File: src/rtl/div_mul_pkg.sv
// div_mul_pkg: shared FSM state type and default operand width for the divider/multiplier pair.
package div_mul_pkg;
  localparam int DEF_WIDTH = 4;
  typedef enum logic {ST_IDLE, ST_BUSY} state_e;
endpackage

File: src/rtl/mul_secv_cu_rest_if.sv
// mul_secv_cu_rest_if: start/done handshake bundle carrying Q, B, R in and P, err out.
interface mul_secv_cu_rest_if
  import div_mul_pkg::*;
#(
  parameter int WIDTH = DEF_WIDTH
);
  logic [WIDTH-1:0]   q;
  logic [WIDTH-1:0]   b;
  logic [WIDTH-1:0]   r;
  logic               start;
  logic [2*WIDTH-1:0] p;
  logic               busy;
  logic               done;
  logic               err;
  modport master (output q, b, r, start, input p, busy, done, err);
  modport slave  (input q, b, r, start, output p, busy, done, err);
endinterface

File: src/rtl/mul_secv_cu_rest_step.sv
// mul_step: one shift-and-add iteration (conditional add, shift multiplicand left, multiplier right).
module mul_step #(
  parameter int WIDTH = 4
) (
  input  logic [2*WIDTH-1:0] acc_i,
  input  logic [2*WIDTH-1:0] mc_i,
  input  logic [WIDTH-1:0]   mq_i,
  output logic [2*WIDTH-1:0] acc_o,
  output logic [2*WIDTH-1:0] mc_o,
  output logic [WIDTH-1:0]   mq_o
);
  assign acc_o = mq_i[0] ? acc_i + mc_i : acc_i;
  assign mc_o  = mc_i << 1;
  assign mq_o  = mq_i >> 1;
endmodule

File: src/rtl/mul_secv_cu_rest.sv
// mul_secv_cu_rest: sequential multiplier-accumulator computing P = Q*B + R, one product bit per clock.
module mul_secv_cu_rest
  import div_mul_pkg::*;
#(
  parameter int WIDTH = DEF_WIDTH
) (
  input logic               clk,
  input logic               rst_n,
  mul_secv_cu_rest_if.slave bus
);
  localparam int CW = (WIDTH > 2) ? $clog2(WIDTH) : 1;
  localparam logic [CW-1:0] LAST = CW'(WIDTH - 1);
  state_e               state_q, state_d;
  logic [2*WIDTH-1:0]   acc_q, acc_d, mc_q, mc_d, acc_nx, mc_nx, p_q, p_d;
  logic [WIDTH-1:0]     mq_q, mq_d, mq_nx;
  logic [CW-1:0]        i_q, i_d;
  logic                 chk_q, chk_d, err_q, err_d, done_q, done_d;

  mul_step #(.WIDTH(WIDTH)) u_step (
    .acc_i(acc_q), .mc_i(mc_q), .mq_i(mq_q),
    .acc_o(acc_nx), .mc_o(mc_nx), .mq_o(mq_nx)
  );

  always_ff @(posedge clk or negedge rst_n) begin
    if (!rst_n) begin
      state_q <= ST_IDLE;
      acc_q   <= '0;
      mc_q    <= '0;
      mq_q    <= '0;
      i_q     <= '0;
      chk_q   <= 1'b0;
      p_q     <= '0;
      err_q   <= 1'b0;
      done_q  <= 1'b0;
    end else begin
      state_q <= state_d;
      acc_q   <= acc_d;
      mc_q    <= mc_d;
      mq_q    <= mq_d;
      i_q     <= i_d;
      chk_q   <= chk_d;
      p_q     <= p_d;
      err_q   <= err_d;
      done_q  <= done_d;
    end
  end

  always_comb begin
    state_d = state_q;
    acc_d   = acc_q;
    mc_d    = mc_q;
    mq_d    = mq_q;
    i_d     = i_q;
    chk_d   = chk_q;
    p_d     = p_q;
    err_d   = err_q;
    done_d  = 1'b0;
    if (state_q == ST_IDLE) begin
      if (bus.start) begin
        acc_d   = {{WIDTH{1'b0}}, bus.r};
        mc_d    = {{WIDTH{1'b0}}, bus.b};
        mq_d    = bus.q;
        i_d     = '0;
        chk_d   = bus.r >= bus.b;
        state_d = ST_BUSY;
      end
    end else begin
      acc_d = acc_nx;
      mc_d  = mc_nx;
      mq_d  = mq_nx;
      i_d   = i_q + CW'(1);
      // the final step's add lands directly in P
      if (i_q == LAST) begin
        p_d     = acc_nx;
        err_d   = chk_q;
        done_d  = 1'b1;
        state_d = ST_IDLE;
      end
    end
  end

  assign bus.p    = p_q;
  assign bus.err  = err_q;
  assign bus.done = done_q;
  assign bus.busy = state_q == ST_BUSY;
endmodule

File: src/flat_wrapper.sv
// flat-port wrapper written by rule: the top's interface ports become plain ports
module mul_secv_cu_rest_flat import div_mul_pkg::*;
#(
  parameter int WIDTH = DEF_WIDTH
)
  (clk, rst_n, bus_q, bus_b, bus_r, bus_start, bus_p, bus_busy, bus_done, bus_err);
  mul_secv_cu_rest_if #(.WIDTH(WIDTH)) bus_i ();
  input logic clk;
  input logic rst_n;
  input wire logic [$bits(bus_i.q)-1:0] bus_q;
  input wire logic [$bits(bus_i.b)-1:0] bus_b;
  input wire logic [$bits(bus_i.r)-1:0] bus_r;
  input wire logic [$bits(bus_i.start)-1:0] bus_start;
  output wire logic [$bits(bus_i.p)-1:0] bus_p;
  output wire logic [$bits(bus_i.busy)-1:0] bus_busy;
  output wire logic [$bits(bus_i.done)-1:0] bus_done;
  output wire logic [$bits(bus_i.err)-1:0] bus_err;
  assign bus_i.q = bus_q;
  assign bus_i.b = bus_b;
  assign bus_i.r = bus_r;
  assign bus_i.start = bus_start;
  assign bus_p = bus_i.p;
  assign bus_busy = bus_i.busy;
  assign bus_done = bus_i.done;
  assign bus_err = bus_i.err;
  mul_secv_cu_rest #(.WIDTH(WIDTH)) u_core (.clk(clk), .rst_n(rst_n), .bus(bus_i));
endmodule
File: config.mk
export PLATFORM = asap7
export DESIGN_NAME = mul_secv_cu_rest_flat
export DESIGN_NICKNAME = d
export VERILOG_FILES = /design/src/rtl/div_mul_pkg.sv /design/src/rtl/mul_secv_cu_rest_if.sv /design/src/rtl/mul_secv_cu_rest_step.sv /design/src/rtl/mul_secv_cu_rest.sv /design/src/flat_wrapper.sv
export SDC_FILE = /design/constraint.sdc
export NUM_CORES = 1
export LEC_CHECK = 0
export BUFFER_PORTS_ARGS = -buffer_cell BUFx3_ASAP7_75t_R
export CORE_UTILIZATION = 35
export CORNER = BC
export CTS_CLUSTER_DIAMETER = 20
export DETAILED_ROUTE_END_ITERATION = 12
export GPL_ROUTABILITY_DRIVEN = 0
export REMOVE_ABC_BUFFERS = 1
export SLEW_MARGIN = 20
export SYNTH_ARGS = -nofsm -noshare
export SYNTH_HDL_FRONTEND = slang
export SYNTH_SLANG_ARGS = --single-unit
File: constraint.sdc
# times in ps, capacitances in fF
create_clock -name clk -period 230 [get_ports clk]
set_input_delay 23 -clock clk [delete_from_list [all_inputs] [get_ports clk]]
set_output_delay 23 -clock clk [all_outputs]
set_load 1 [all_outputs]
==> results by group, run 1 <==
Logic synthesis
  • Predominant post-synthesis flop cell: DFFASRHQNx1_ASAP7_75t_R
  • Synth unique cells: 29
  • Share of the yosys chip area belonging to registers: between 40% and 50%
  • Dominant combinational cell family by area after synthesis: compound AO/OA/AOI/OAI gates
  • Top-area cell type share of the netlist area: about 43%
  • Synth async-reset ratio: 100%
  • Synthesized flop and latch total: 34
  • Fraction of the mapped netlist area in adder cells: around 3.7%
  • Netlist Area Pre-Place: 30.2 um^2
  • Simple-gate share of the synthesized area: 17.5%
  • Yosys synthesis warning count: 1
  • Mean instance size in the synthesized netlist: 0.142 um^2
  • Dominant cells by area after synthesis: DFFASRHQNx1_ASAP7_75t_R (43%), AO21x1_ASAP7_75t_R (4.9%), OA211x2_ASAP7_75t_R (4.6%)
  • Parity-gate share of the synthesized area counting xor and xnor cells: 6.36%
  • Largest area contributor in the synthesized netlist: DFFASRHQNx1_ASAP7_75t_R
  • Compound-Gate Fraction of Synth Area: 22.2%
  • Number of cells produced by synthesis: 213

STA
  • Least setup slack across all paths after layout: between 6 and 7 ps
  • Fmax: 4470 MHz
  • Count of final max-slew check failures: 0
  • Max transition margin: 72.5%
  • Period utilisation layout: between 90% and 100%
  • Post-route worst hold slack: -0.824 ps
  • Max Clock Skew: 3.60 ps
  • Final hold violation count: 1
  • Final setup violating endpoints: 0
  • Transition at the pin with the smallest max-transition slack: 87.9 ps
  • Min Clock Period, post-route: 224 ps

Drt
  • Routed Wire Length: about 560 um
  • DRC errors left: 0
  • Sum of M3 wire segment lengths after detailed routing: 275 um
  • Length of the first detailed-routing pass in iterations: 3
  • Post-route M2 wirelength: 240 um
  • Max Used Layer: M5
  • Routed length per placed instance: 1.59 um
  • Mean number of vias per cell: 5.93
  • Post-route antenna net violation count: 0
  • Total length of routed M4 wires: between 30 and 40 um
  • Violation count after the first detailed-routing iteration: 92
  • DR vias: 2,100

Setup path
  • Setup crit end kind: flop
  • CP max FO: 4
  • Path type of the worst setup path: reg2reg
  • List of cells traversed by the critical path: INVx2 > FAx1 > MAJx2 > OA221x2 > OR3x1 > AO21x1 > XNOR2x2 > OAI22x1
  • WP data arrival: 249 ps
  • WP buf/inv: 1
  • Crit path max-delay cell type: DFFASRHQNx1_ASAP7_75t_R
  • Startpoint Class: flop
  • Critical Path Max Stage Delay: around 54 ps
  • Cell family with most CP delay: flip-flops
  • Worst endpoint required time: 255 ps

Floorplan
  • Die ar.: 128 um^2
  • Die height: 11.3 um
  • Effective utilization at floorplan: 35.7%
  • Die extent in x: 11.3 um
  • Num ports: 26
  • Floorplan row count: 34
  • Core Region: 84.8 um^2

Clock network
  • CTS tree: built
  • Clk Tree Root Cell: BUFx2_ASAP7_75t_R
  • Buffer levels on the longest clock path: 2
  • Number of buffers added by the clock tree synthesis step: 5
  • Number of sinks driven by the clock tree: 34
  • Worst-skew pair later-pin latency: 39 ps
  • Clock edge transition at the registers on the reported setup and hold paths: 26 ps
  • CTS H-Tree Depth: 2

Place
  • Pre-CTS setup slack: 2.33 ps
  • IO Port Bufs: 25
  • Detailed Place HPWL: 395 um
  • Cell area reported after detailed placement: 36.2 um^2
  • Placed Cells: 342

Outcome
  • Run status: finished, violations left
  • Failing checks: hold timing

Global route
  • Wire length of the first global-routing pass: 942 um
  • Pin count of the biggest net entering global routing: 35
  • Via count of the first global-routing pass: 1,999
  • Global route overflow: 0
  • Gr usage total: ~5.8%

Layout
  • Number of inserted diodes: 0
  • Count of non-filler cells in the finished layout: about 350
  • Area used by multi-input combinational logic: approximately 15 um^2
  • Register cell area after layout: roughly 13 um^2
  • Highest-count cells in the layout ignoring fill and taps: BUFx3_ASAP7_75t_R (41), DFFASRHQNx1_ASAP7_75t_R (34), TIEHIx1_ASAP7_75t_R (34)
  • Fraction of final layout cells sized beyond drive strength 1: a little under two fifths
  • Cell area after layout: 37.4 um^2
  • Most common cell after layout, fill and taps aside: BUFx3_ASAP7_75t_R
  • FILL cells: 446
  • Nets: 301
  • Area Growth Syn to Fin: 23.6%

Run
  • Number of max-capacitance violations reported: 0

Pwr
  • Worst supply voltage drop on vdd: 6.39 mV
  • Power density over the cells: 39,700 nW/um^2
  • Static Leakage: 19.1 nW

Worst hold path
  • Hold Crit Class: in2async
==> final cells by class <==
cell class,count,area share [%]
inverters,29,3.47
tie cells,34,3.98
multi-input cells,137,40.3
repair buffers,44,10.2
clock buffers,7,2.07
flip-flops and latches,34,34.5
clock inverters,1,0.234
well taps,68,5.30
==> cells in the mapped netlist (2+ instances only) <==
library cell and instances:
AND4x1_ASAP7_75t_R 2, INVx1_ASAP7_75t_R 29, OA22x2_ASAP7_75t_R 2, BUFx2_ASAP7_75t_R 9
OAI22x1_ASAP7_75t_R 2, XOR2x2_ASAP7_75t_R 5, NOR2x1_ASAP7_75t_R 8, AOI211x1_ASAP7_75t_R 5
AND2x2_ASAP7_75t_R 12, OA211x2_ASAP7_75t_R 12, NAND2x1_ASAP7_75t_R 15, AOI21x1_ASAP7_75t_R 7
AND3x1_ASAP7_75t_R 4, OR3x1_ASAP7_75t_R 13, XNOR2x2_ASAP7_75t_R 7, MAJx2_ASAP7_75t_R 7
DFFASRHQNx1_ASAP7_75t_R 34, OAI21x1_ASAP7_75t_R 6, OR2x2_ASAP7_75t_R 5, AO21x1_ASAP7_75t_R 17
OA21x2_ASAP7_75t_R 3, BUFx3_ASAP7_75t_R 2
==> power by group <==
part           leakage [nW]  internal, mW  total [mW]  switching (mW)
clock network         0.663        0.0810       0.165          0.0841
logic                  14.5         0.470       0.850           0.380
registers              3.89         0.367       0.470           0.102
total                  19.1         0.918        1.48           0.566
==> cell families (layout without fill, tap and decap cells) <==
family          Yosys count  count (layout)
fa+ha+maj                 8               8
simple gates             60              60
xor+xnor                 12              12
flops                    34              34
compound gates           57              57
other cells               1              34
buf+inv                  41              81
==> flip-flops by register name (all words and copies together) (netlist names) <==
signal	count
u_core.mc_q	8
u_core.bus.done	1
u_core.mq_q	4
u_core.bus.err	1
u_core.bus.p	8
u_core.bus.busy	1
u_core.chk_q	1
u_core.acc_q	8
u_core.i_q	2
==> repair_timing <==
item / in CTS / in global routing
endpoints found under the setup margin: 1 / 3
pin swaps: 0 / 1
hold buffers: 3 / 0
endpoints found under the hold margin: 36 / 0
setup buffers: 1 / 0
resized for setup: 0 / 2
==> worst paths after layout <==
path,startpoint,end,slack (ps),cells past startpoint
min,rst_n,u_core.bus.p[7],-0.8,2
max reg2reg,u_core.acc_q[1],u_core.acc_q[6],6,8
min in group clk,bus_q[2],u_core.mq_q[2],6,4
max in group asynchronous,rst_n,u_core.bus.p[2],208,2
max,u_core.acc_q[1],u_core.acc_q[6],6,8
min reg2reg,u_core.mq_q[2],u_core.mq_q[1],38,1
==> worst reg2reg max path, stage delays in order (launching register included) <==
cell                     delay [ps]
DFFASRHQNx1_ASAP7_75t_R          54
INVx2_ASAP7_75t_R                13
FAx1_ASAP7_75t_R                 20
MAJx2_ASAP7_75t_R                28
OA221x2_ASAP7_75t_R              26
OR3x1_ASAP7_75t_R                21
AO21x1_ASAP7_75t_R               16
XNOR2x2_ASAP7_75t_R              21
OAI22x1_ASAP7_75t_R              11
==> through the flow <==
step / setup TNS [ps] / total power [mW] / util (%)
floorplan: -42.0 / 1.14 / -
finish: 0 / 1.48 / 44.1
global route: -0.234 / 1.54 / 44.1
global placement: 0 / 1.31 / 42.7
detailed placement: 0 / 1.32 / 42.7
CTS: 0 / 1.49 / 44.1
==> routing by layer <==
| layer | vias to the layer above | track usage [%] |
|---|---|---|
| M7 | - | 0 |
| M6 | 0 | 0 |
| M5 | 0 | 1.31 |
| M4 | 19 | 1.97 |
| M3 | 70 | 11.2 |
| M2 | 1192 | 14.0 |
| M1 | 819 | - |
Power figures use the tool's default switching activity.
==> run 2: changes to the inputs <==
- CORE_UTILIZATION: 35 -> 40
- CTS_CLUSTER_DIAMETER: 20 -> 25
- PLACE_DENSITY: default -> 0.66
==> results by group, run 2 (same netlist as run 1, synthesis figures left out) <==
Place
  • Placed Cells: 337 (was 342)
  • Detailed Place HPWL: 401 um (was 395 um)
  • Pre-CTS setup slack: 10.9 ps (was 2.33 ps)
  • Cell area reported after detailed placement: 36.1 um^2 (was 36.2 um^2)
  • IO Port Bufs: 25 (unchanged)

Layout
  • Number of inserted diodes: 0 (unchanged)
  • Count of non-filler cells in the finished layout: 348 (was 354)
  • Area used by multi-input combinational logic: 15.1 um^2 (unchanged)
  • Cell area after layout: 37.2 um^2 (was 37.4 um^2)
  • Most common cell after layout, fill and taps aside: BUFx3_ASAP7_75t_R (unchanged)
  • FILL cells: 392 (was 446)
  • Highest-count cells in the layout ignoring fill and taps: BUFx3_ASAP7_75t_R (42), DFFASRHQNx1_ASAP7_75t_R (34), TIEHIx1_ASAP7_75t_R (34) (was BUFx3_ASAP7_75t_R (41), DFFASRHQNx1_ASAP7_75t_R (34), TIEHIx1_ASAP7_75t_R (34))
  • Nets: 302 (was 301)
  • Area Growth Syn to Fin: 23.1% (was 23.6%)
  • Core utilization of the finished layout: 51.5% (was 44.1%)
  • Register cell area after layout: 12.9 um^2 (unchanged)
  • Fraction of final layout cells sized beyond drive strength 1: 37.4% (was 38.1%)

STA
  • Transition at the pin with the smallest max-transition slack: 89.5 ps (was 87.9 ps)
  • Fmax: 4470 MHz (about the same)
  • Max transition margin: 72.0% (was 72.5%)
  • Unrepaired setup endpoints after global routing: false
  • Count of final max-slew check failures: 0 (unchanged)
  • Max Clock Skew: 3.83 ps (was 3.60 ps)
  • Final hold violation count: 0 (was 1)
  • Sum of negative setup slack: 0 ps (unchanged)
  • Least setup slack across all paths after layout: 6.04 ps (was 6.43 ps)
  • Min Clock Period, post-route: 224 ps (about the same)
  • Final setup violating endpoints: 0 (unchanged)
  • Post-route worst hold slack: 2.89 ps (was -0.824 ps)
  • Period utilisation layout: 97.4% (was 97.2%)

Global route
  • Pin count of the biggest net entering global routing: 35 (unchanged)
  • Via count of the first global-routing pass: 2,029 (was 1,999)
  • Gr usage total: 6.29% (was 5.83%)
  • Global route overflow: 0 (unchanged)
  • Wire length of the first global-routing pass: 910 um (was 942 um)

Clock network
  • Quantity of gates resized following cts: 0 (unchanged)
  • CTS H-Tree Depth: 2 (unchanged)
  • Number of sinks driven by the clock tree: 34 (unchanged)
  • CTS tree: built (unchanged)
  • Clk Tree Root Cell: BUFx2_ASAP7_75t_R (unchanged)
  • Buffer levels on the longest clock path: 2 (unchanged)
  • Worst-skew pair later-pin latency: 38 ps (was 39 ps)
  • Number of buffers added by the clock tree synthesis step: 5 (unchanged)
  • Clock edge transition at the registers on the reported setup and hold paths: 25 ps (was 26 ps)

Drt
  • Routed length per placed instance: 1.55 um (was 1.59 um)
  • Post-route antenna net violation count: 0 (unchanged)
  • Routed Wire Length: 539 um (was 564 um)
  • Post-route M2 wirelength: 221 um (was 240 um)
  • DRC errors left: 0 (unchanged)
  • Violation count after the first detailed-routing iteration: 37 (was 92)
  • DR vias: 2,088 (was 2,100)
  • Sum of M3 wire segment lengths after detailed routing: 265 um (was 275 um)
  • Length of the first detailed-routing pass in iterations: 4 (was 3)
  • Total length of routed M4 wires: 40 um (was 35 um)
  • Mean number of vias per cell: 6.00 (was 5.93)

Setup path
  • WP data arrival: 248 ps (was 249 ps)
  • Path type of the worst setup path: reg2reg (unchanged)
  • Startpoint Class: flop (unchanged)
  • Setup crit end kind: flop (unchanged)
  • CP max FO: 3 (was 4)
  • Worst endpoint required time: 254 ps (was 255 ps)

Pwr
  • Static Leakage: 19.2 nW (was 19.1 nW)
  • Worst supply voltage drop on vdd: 6.67 mV (was 6.39 mV)
  • Total power after layout: 1.48 mW (about the same)
  • Power density over the cells: 39,800 nW/um^2 (was 39,700 nW/um^2)

Floorplan
  • Num ports: 26 (unchanged)
  • Die ar.: 114 um^2 (was 128 um^2)
  • Die extent in x: 10.7 um (was 11.3 um)
  • Effective utilization at floorplan: 41.8% (was 35.7%)
  • Floorplan row count: 31 (was 34)
  • Core Region: 72.3 um^2 (was 84.8 um^2)
  • Die height: 10.7 um (was 11.3 um)

Outcome
  • Run status: complete, no violations (was finished, violations left)

Run
  • Number of max-capacitance violations reported: 0 (unchanged)

Worst hold path
  • Hold Crit Class: in2async (unchanged)
-- run 2: cell types whose count changed in the layout (fill, tap and decap cells not counted) --
cell | previous run | this run
BUFx8_ASAP7_75t_R | 1 | 0
BUFx3_ASAP7_75t_R | 41 | 42
INVx4_ASAP7_75t_R | 1 | 0
INVx1_ASAP7_75t_R | 27 | 29
BUFx12_ASAP7_75t_R | 1 | 2
INVx2_ASAP7_75t_R | 2 | 0
-- run 2: worst max-delay path, cell delays in order, from the launching register on --
cell and delay [ps]:
DFFASRHQNx1_ASAP7_75t_R 51, NOR2x1_ASAP7_75t_R 14, FAx1_ASAP7_75t_R 22, MAJx2_ASAP7_75t_R 28, OA221x2_ASAP7_75t_R 26, OR3x1_ASAP7_75t_R 21
AO21x1_ASAP7_75t_R 16, XNOR2x2_ASAP7_75t_R 21, OAI22x1_ASAP7_75t_R 11
-- run 2: final cells by class --
class                      instances  area share [%]
clock buffer                       7            2.23
sequential                        34            34.6
timing repair buffer              45            10.5
inverter                          29            3.41
tap                               62            4.86
multi-input combinational        137            40.4
tie                               34            3.99
-- run 2: path summary, 6_finish.rpt --
path	from	to	slack, ps	depth (start not counted)
worst max register to register	u_core.mc_q[0]	u_core.acc_q[6]	6	8
worst min-delay path	rst_n	u_core.acc_q[7]	3	2
worst max-delay path	u_core.mc_q[0]	u_core.acc_q[6]	6	8
min in group clk	bus_r[0]	u_core.acc_q[0]	7	3
max in group asynchronous	rst_n	u_core.acc_q[2]	207	2
worst min register to register	u_core.mq_q[2]	u_core.mq_q[1]	39	1
-- run 2: report_power, final --
| part | total (mW) | leakage [nW] | switching (mW) | internal [mW] |
|---|---|---|---|---|
| sequential | 0.465 | 3.89 | 0.0974 | 0.367 |
| combinational | 0.857 | 14.6 | 0.382 | 0.475 |
| clock | 0.162 | 0.674 | 0.0737 | 0.0878 |
-- run 2: per-layer routing --
metal  GRT usage, %  share of wire [%]  up-vias
M5             1.50                2.4        0
M6                0                  0        0
M3             12.9                 49       75
M7                0                  0        -
M1                -                  -      820
M4             2.20                7.4       16
M2             14.0                 41     1177
-- run 2: timing repair --
item | in CTS | in global routing
endpoints found under the setup margin | 0 | 1
hold buffers | 1 | 2
endpoints found under the hold margin | 34 | 2
setup buffers | 0 | 1
